[config.mk]
export PLATFORM = asap7
export DESIGN_NAME = freq_divider_prog
export DESIGN_NICKNAME = d
export VERILOG_FILES = /design/src/rtl/freq_divider_pkg.sv /design/src/rtl/div_counter.sv /design/src/rtl/freq_divider_prog.sv
export SDC_FILE = /design/constraint.sdc
export NUM_CORES = 1
export LEC_CHECK = 0
export BUFFER_PORTS_ARGS = -buffer_cell BUFx3_ASAP7_75t_R
export CAP_MARGIN = 10
export CORE_MARGIN = 3
export CORE_UTILIZATION = 53
export CORNER = TC
export DETAILED_ROUTE_END_ITERATION = 16
export PLACE_DENSITY = 0.78
export SETUP_SLACK_MARGIN = 10.0
export SYNTH_ARGS = -nofsm -noshare
export SYNTH_HDL_FRONTEND = slang
export SYNTH_SLANG_ARGS = --single-unit
[constraint.sdc]
# times in ps, capacitances in fF
create_clock -name CLK -period 440 [get_ports CLK]
set_input_delay 22 -clock CLK [delete_from_list [all_inputs] [get_ports CLK]]
set_output_delay 22 -clock CLK [all_outputs]
set_load 10 [all_outputs]
[src/rtl/freq_divider_pkg.sv]
`default_nettype none
//------------------------------------------------------------------------------
// Module   : freq_divider_pkg
// Purpose  : Shared constants and types for the programmable stopwatch timebase
//            divider (default widths, reset ratio, common tick ratios).
// Ports    : none (package)
// Revision : 1.0 - initial release
//------------------------------------------------------------------------------
package freq_divider_pkg;

   localparam int          DIV_WIDTH_DEF   = 26;
   localparam int unsigned DIV_DEFAULT_DEF = 50_000_000;

   // Common ratios from a 50 MHz board clock.
   localparam int unsigned DIV_1KHZ  = 50_000;
   localparam int unsigned DIV_100HZ = 500_000;

   typedef logic [DIV_WIDTH_DEF-1:0] div_t;

endpackage
`default_nettype wire

[src/rtl/div_counter.sv]
`default_nettype none
//------------------------------------------------------------------------------
// Module   : div_counter
// Purpose  : Wrap counter and ratio latch for freq_divider_prog. Counts
//            0..n-1 while enabled and re-samples the requested ratio only on
//            wrap, so a ratio change never truncates a running period.
// Ports    : clk_i    - clock
//            rst_i    - synchronous active-high reset
//            en_i     - count enable
//            clear_i  - synchronous period restart (ratio kept)
//            div_i    - requested ratio
//            cnt_o    - registered counter value
//            wrap_o   - this edge ends the period (combinational)
//            half_o   - this edge ends the high half (FREQ_DIVIDER_DUTY50_EN only)
// Config   : FREQ_DIVIDER_DUTY50_EN adds half_o for the 50 % duty output.
// Revision : 1.0 - initial release
//------------------------------------------------------------------------------
module div_counter
   import freq_divider_pkg::*;
#(
   parameter int          DIV_WIDTH   = DIV_WIDTH_DEF,
   parameter int unsigned DIV_DEFAULT = DIV_DEFAULT_DEF
) (
   input  logic                 clk_i,
   input  logic                 rst_i,
   input  logic                 en_i,
   input  logic                 clear_i,
   input  logic [DIV_WIDTH-1:0] div_i,
   output logic [DIV_WIDTH-1:0] cnt_o,
   output logic                 wrap_o
`ifdef FREQ_DIVIDER_DUTY50_EN
   ,
   output logic                 half_o
`endif
);

   localparam logic [DIV_WIDTH-1:0] ONE     = DIV_WIDTH'(1);
   localparam logic [DIV_WIDTH-1:0] ZERO    = '0;
   localparam logic [DIV_WIDTH-1:0] RST_DIV = DIV_WIDTH'(DIV_DEFAULT);

   logic [DIV_WIDTH-1:0] cnt_q, cnt_d;
   logic [DIV_WIDTH-1:0] div_q, div_d;
   logic [DIV_WIDTH-1:0] n_w;
   logic                 wrap_w;

   // Ratios 0 and 1 both behave as divide-by-one.
   assign n_w    = (div_q > ONE) ? div_q : ONE;
   assign wrap_w = en_i && !clear_i && (cnt_q == n_w - ONE);

   always_comb begin
      cnt_d = cnt_q;
      div_d = div_q;
      if (clear_i) begin
         cnt_d = ZERO;
      end else if (wrap_w) begin
         cnt_d = ZERO;
         div_d = div_i;
      end else if (en_i) begin
         cnt_d = cnt_q + ONE;
      end
   end

   always_ff @(posedge clk_i) begin
      if (rst_i) begin
         cnt_q <= ZERO;
         div_q <= RST_DIV;
      end else begin
         cnt_q <= cnt_d;
         div_q <= div_d;
      end
   end

   assign cnt_o  = cnt_q;
   assign wrap_o = wrap_w;

`ifdef FREQ_DIVIDER_DUTY50_EN
   logic [DIV_WIDTH-1:0] half_w;

   // For n=1 half_w-1 is all ones, which cnt can never reach: output stays high.
   assign half_w = n_w >> 1;
   assign half_o = en_i && !clear_i && !wrap_w && (cnt_q == half_w - ONE);
`endif

endmodule
`default_nettype wire

[src/rtl/freq_divider_prog.sv]
`default_nettype none
//------------------------------------------------------------------------------
// Module   : freq_divider_prog
// Purpose  : Runtime-programmable, fully synchronous frequency divider for the
//            stopwatch timebase. Emits a one-cycle TICK clock enable per
//            period plus a divided CLK_OUT.
// Ports    : CLK     - clock
//            RST     - synchronous active-high reset
//            EN      - count enable (low: all state holds)
//            CLEAR   - synchronous restart of the current period
//            DIV     - requested ratio, taken at the next period boundary
//            TICK    - registered one-cycle pulse per period
//            CLK_OUT - divided output (square wave or copy of TICK)
//            COUNT   - current counter value
// Config   : FREQ_DIVIDER_DUTY50_EN - when defined CLK_OUT is a registered
//            ~50 % duty square wave; otherwise CLK_OUT is TICK.
// Revision : 1.0 - initial release
//------------------------------------------------------------------------------
module freq_divider_prog
   import freq_divider_pkg::*;
#(
   parameter int          DIV_WIDTH   = DIV_WIDTH_DEF,
   parameter int unsigned DIV_DEFAULT = DIV_DEFAULT_DEF
) (
   input  logic                 CLK,
   input  logic                 RST,
   input  logic                 EN,
   input  logic                 CLEAR,
   input  logic [DIV_WIDTH-1:0] DIV,
   output logic                 TICK,
   output logic                 CLK_OUT,
   output logic [DIV_WIDTH-1:0] COUNT
);

   logic wrap_w;
   logic tick_q;

`ifdef FREQ_DIVIDER_DUTY50_EN
   logic half_w;
   logic clk_out_q;
`endif

   div_counter #(
      .DIV_WIDTH   (DIV_WIDTH),
      .DIV_DEFAULT (DIV_DEFAULT)
   ) u_div_counter (
      .clk_i   (CLK),
      .rst_i   (RST),
      .en_i    (EN),
      .clear_i (CLEAR),
      .div_i   (DIV),
      .cnt_o   (COUNT),
      .wrap_o  (wrap_w)
`ifdef FREQ_DIVIDER_DUTY50_EN
      ,
      .half_o  (half_w)
`endif
   );

   // wrap_w is already false under CLEAR or EN=0, so TICK drops there too.
   always_ff @(posedge CLK) begin
      if (RST) begin
         tick_q <= 1'b0;
      end else begin
         tick_q <= wrap_w;
      end
   end

   assign TICK = tick_q;

`ifdef FREQ_DIVIDER_DUTY50_EN
   always_ff @(posedge CLK) begin
      if (RST || CLEAR) begin
         clk_out_q <= 1'b0;
      end else if (wrap_w) begin
         clk_out_q <= 1'b1;
      end else if (half_w) begin
         clk_out_q <= 1'b0;
      end
   end

   assign CLK_OUT = clk_out_q;
`else
   assign CLK_OUT = tick_q;
`endif

endmodule
`default_nettype wire

Word level (Yosys, flattened, before mapping):

Index checks and enable logic that the tools add are counted.

* add/subtract/negate cells: 2
* magnitude comparators: 1
* equality and inequality tests: 1
* muxes and demuxes: 1
* bitwise operators: 1
* reduce and logical (&&, ||, !) cells: 5

Operators by type and width (count)
* 26-bit by 1-bit adder with 26-bit output (second input constant): 1
* 26-bit == test: 1
* 26-bit by 1-bit > comparator with 1-bit output (second input constant): 1
* 26-bit two-way mux: 1
* 26-bit by 1-bit subtractor with 26-bit output (second input constant): 1
* 3-bit OR reduction: 1
* 1-bit logical AND: 2
* 2-bit AND reduction: 1
* 1-bit logical NOT: 1
* 1-bit inverter: 1

* bits in registers: 53
* output and inout port bits: 28
* word-level logic and storage cells: 14

Depth between registers and ports, before layout:

* word-level depth: 6
* mapped depth: 13
* mapped depth without buffers: 8

By module:

Synthesis repeated with hierarchy kept, for this count alone.

* cell total of the unflattened synthesis: 473
* area total of the unflattened synthesis: 59.486 um^2

Modules (own cells, without submodules)
* div_counter: instances 1, cells an instance 468, area an instance 58.874 um^2, sequential area each 15.163 um^2
* freq_divider_prog: instances 1, cells an instance 5, area an instance 0.612 um^2, sequential area each 0.292 um^2

Least setup slack after synthesis:

No wires, ideal clock.

* kind: register to register
* from: reg u_div_counter.div_q[11]
* to: reg u_div_counter.div_q[10]
* arrival time: 447.0 ps
* setup slack: -27.1 ps
* stages on the path, launching flop included: 12
* path buffers: 3
* clock period less this slack: 467.1 ps
* path through: DFFHQNx1 > AND4x1 > AND4x2 > BUFx6f > AOI211x1 > AND3x1 > XNOR2x2 > AND4x1 > BUFx2 > AND4x1 > BUFx2 > OA211x2

* cells in the longest elaborated chain, start to end: 6

Ends and longest elaborated chain
* start, declared: RTL line div_counter.sv:42 `logic [DIV_WIDTH-1:0] div_q, div_d;`
* start signal, assigned: RTL line div_counter.sv:69 `div_q <= div_d;`
* 26-bit by 1-bit > comparator with 1-bit output: RTL line div_counter.sv:47 `assign n_w = (div_q > ONE) ? div_q : ONE;`
* 26-bit two-way mux (*): RTL line div_counter.sv:47
* 26-bit by 1-bit subtractor with 26-bit output (*): RTL line div_counter.sv:48 `assign wrap_w = en_i && !clear_i && (cnt_q == n_w - ONE);`
* 26-bit == test (*): RTL line div_counter.sv:48
* 1-bit logical AND (*): RTL line div_counter.sv:48
* 2-bit AND reduction (no source line) (*)

Mark *: on every way between the ends. The rest lies on a longest branch, timed or not.
A chain may end at the register's enable or synchronous reset.

Worst setup path in the final report:

* from: reg u_div_counter.div_q[15]
* to: reg u_div_counter.div_q[10]

The elaborated chain is that of the path after synthesis.

==> out/metrics.yaml <==
outcome: "complete, but fails checks"
violations: "negative setup slack"
final_max_slew_viol_count: 0
clk_pin_slew_ps: 50
yosysWarnings: 1
dp_slack_ps: -0.834
peakVddDrop_mv: 2.82
die_w_um: 16.4
clk_path_buf_depth: 2
root_buffer: "BUFx2"
crit_path_end_kind: "register"
syn-num-nets: 467
overflow: 0
place_congestion: 0.569
rsz0062_at_grt: "true"
synthArstFlopShare_pct: 0
wl_per_cell_um: 2.31
grt_use_total_pct: 6.15
clk_latency_ps: 61
dr.pass1.iters: 4
setup_slack_ps: -1.76
drtIter0Drc: 100
worst_hold_slack_ps: 4.00
crit_arrival_ps: 506
cap_violations: 0
cts_tree: "built"
syn_inst: 437
ant_nets: 0
switchingPower_uw: 52.5
avgSynthCellArea_um2: 0.130
dieArea_um2: 268
yosys.cell_types.count: 34
crit_fanout: 26
wirelength_um: 1430
pwr-share-clk_pct: 39.7
finalPower_uw: 253
cp.required_ps: 504
drive_gt1_share_pct: 47.4
finalCritPeriodShare_pct: 100
power_frac_comb_pct: 4.5
fp.dieH_um: 16.4
setup_viol: 7
layout.nets: 577
p_int_uw: 200
io_buffers: 57
max_stage_delay_ps: 66
final_cell_area_um2: 70.3
synthFlopType: "DFFHQNx1"
grt_max_degree: 27
fmax_mhz: 2260
grt_pass1_wl_um: 2170
path_cells: "BUFx3 -> AND4x1 -> BUFx3 -> NAND2x1 -> OR5x1 -> XNOR2x2 -> AO221x1 -> OR5x1 -> BUFx6f -> OR5x1 -> OA211x2"
area_delta_synth_final_pct: 23.5
io_pins: 58
core.rowCount: 37
fillers: 527
min_path_type: "in -> reg"
diodes: 0
ys_ff_latch: 53
slowest_stage: "DFFHQNx1"
p_leak_nw: 81.5
switching_share_pct: 20.7
core_area_um2: 103
synth_area_um2: 56.9
worstSetupPathType: "reg -> reg"
hpwlAfterDp_um: 1100
cts.sinks: 53
avgViaCountPerCell: 7.50
fin_skew_ps: 7.30
grt_pass1_vias: 4322
worst_slew_margin_rel_pct: 46.3
fin_crit_ps: 442
drc: 0
place_area_um2: 67.1
crit_path_frequent_cell: "OR5x1"
start_util_pct: 55.3
htree_num_levels: 2
powerDensity_nw_per_um2: 3600
vias: 4666
ys_seq_area_share_pct: 27.1
cts_buffers: 5
start_kind: "register"
hold_violations: 0
path_delay_family: "simple AND/OR/NAND/NOR gates"
crit_buf_inv: 3
finalCoreUtilization_pct: 68.2
seqPwrFrac_pct: 55.8
max_slew.worst_pin.slew_ps: 172
==> path summary, 6_finish.rpt <==
kind,endpoint,from,slack (ps),cells after the start
max reg2reg,u_div_counter.div_q[10],u_div_counter.div_q[15],-2,11
min,u_div_counter.div_q[22],DIV[22],4,3
min reg2reg,u_div_counter.cnt_o[24],u_div_counter.cnt_o[24],76,2
max,u_div_counter.div_q[10],u_div_counter.div_q[15],-2,11
==> synthesized netlist by cell type (12+ instances only) <==
cell / n / area (µm²)
AND4x1: 18 / 1.84
AND4x2: 15 / 1.75
AO21x1: 22 / 1.92
AO31x2: 12 / 2.80
BUFx2: 17 / 1.24
DFFHQNx1: 53 / 15.5
INVx1: 59 / 2.58
NAND2x1: 32 / 2.80
OA211x2: 14 / 1.63
OR3x1: 12 / 1.05
OR5x1: 37 / 4.32
XNOR2x2: 33 / 5.29
XOR2x2: 17 / 2.73
==> state kept, by name (all words and copies together), names as in the netlist <==
name / count
CLK_OUT: 1
u_div_counter.cnt_o: 26
u_div_counter.div_q: 26
==> cell usage in the layout (no fill, tap or decap), types with 5 or more instances in the layout <==
master and n:
BUFx3 112, INVx1 59, DFFHQNx1 53, OR5x1 37, XNOR2x2 33, NAND2x1 32, AO21x1 21, AND4x2 19
XOR2x2 17, AND4x1 15, OA211x2 14, BUFx6f 13, OR3x1 12, AO31x2 12, OR2x2 10, AND5x1 9
OR4x1 9, AND3x2 8, AND3x1 8, NAND3x1 7, AOI211x1 7, BUFx2 7, AND2x2 5, OAI21x1 5
==> power by group through the flow <==
stage | sequential (mW) | clock [mW] | combinational [mW]
6_report | 0.141 | 0.100 | 0.0114
5_1_grt | 0.141 | 0.104 | 0.0118
4_1_cts | 0.141 | 0.100 | 0.0114
3_5_place_dp | 0.148 | 0 | 0.0111
3_3_place_gp | 0.148 | 0 | 0.0110
2_1_floorplan | 0.148 | 0 | 0.00402
==> final cells by class <==
cell class | count | area [µm²] | area share, %
sequential | 53 | 15.5 | 22.0
inverter | 59 | 2.58 | 3.67
clock buffer | 8 | 1.21 | 1.72
timing repair buffer | 129 | 12.1 | 17.2
tap | 74 | 2.16 | 3.07
multi-input combinational | 299 | 36.8 | 52.4
==> per-stage QoR <==
stage | std cells | TNS [ps]
2_1_floorplan | 437 | -408
3_3_place_gp | 597 | 0
3_5_place_dp | 597 | -0.834
4_1_cts | 614 | 0
5_1_grt | 622 | -102
6_report | 622 | -5.04
==> per-layer routing <==
layer  up-vias  track usage [%]  wire length, µm
M7           -                0                0
M6           0                0                0
M5           0             1.79               58
M4          42             3.08              183
M3         282             13.0              716
M2        2518             11.9              476
M1        1824                -                -
==> what timing repair did <==
action                                  4_1_cts  5_1_grt
endpoints found under the hold margin        13        0
gates resized for setup                       3       14
endpoints found under the setup margin       35       45
pin swaps                                     6        8
setup buffers                                 6        5
hold buffers                                  2        0
cloned                                        1        3
==> tightest hold or removal path: stages <==
cell    delay [ps]
BUFx3           12
OR5x1           16
AO21x1          17
==> cells by family after synthesis <==
group                  share of synthesized area (%)
buffers and inverters                           8.81
flip-flops                                      27.1
XOR/XNOR                                        14.4
AND/OR/NAND/NOR                                 32.7
AO/OA/AOI/OAI                                   17.0
Note: power is estimated with default switching activity, not from simulation.
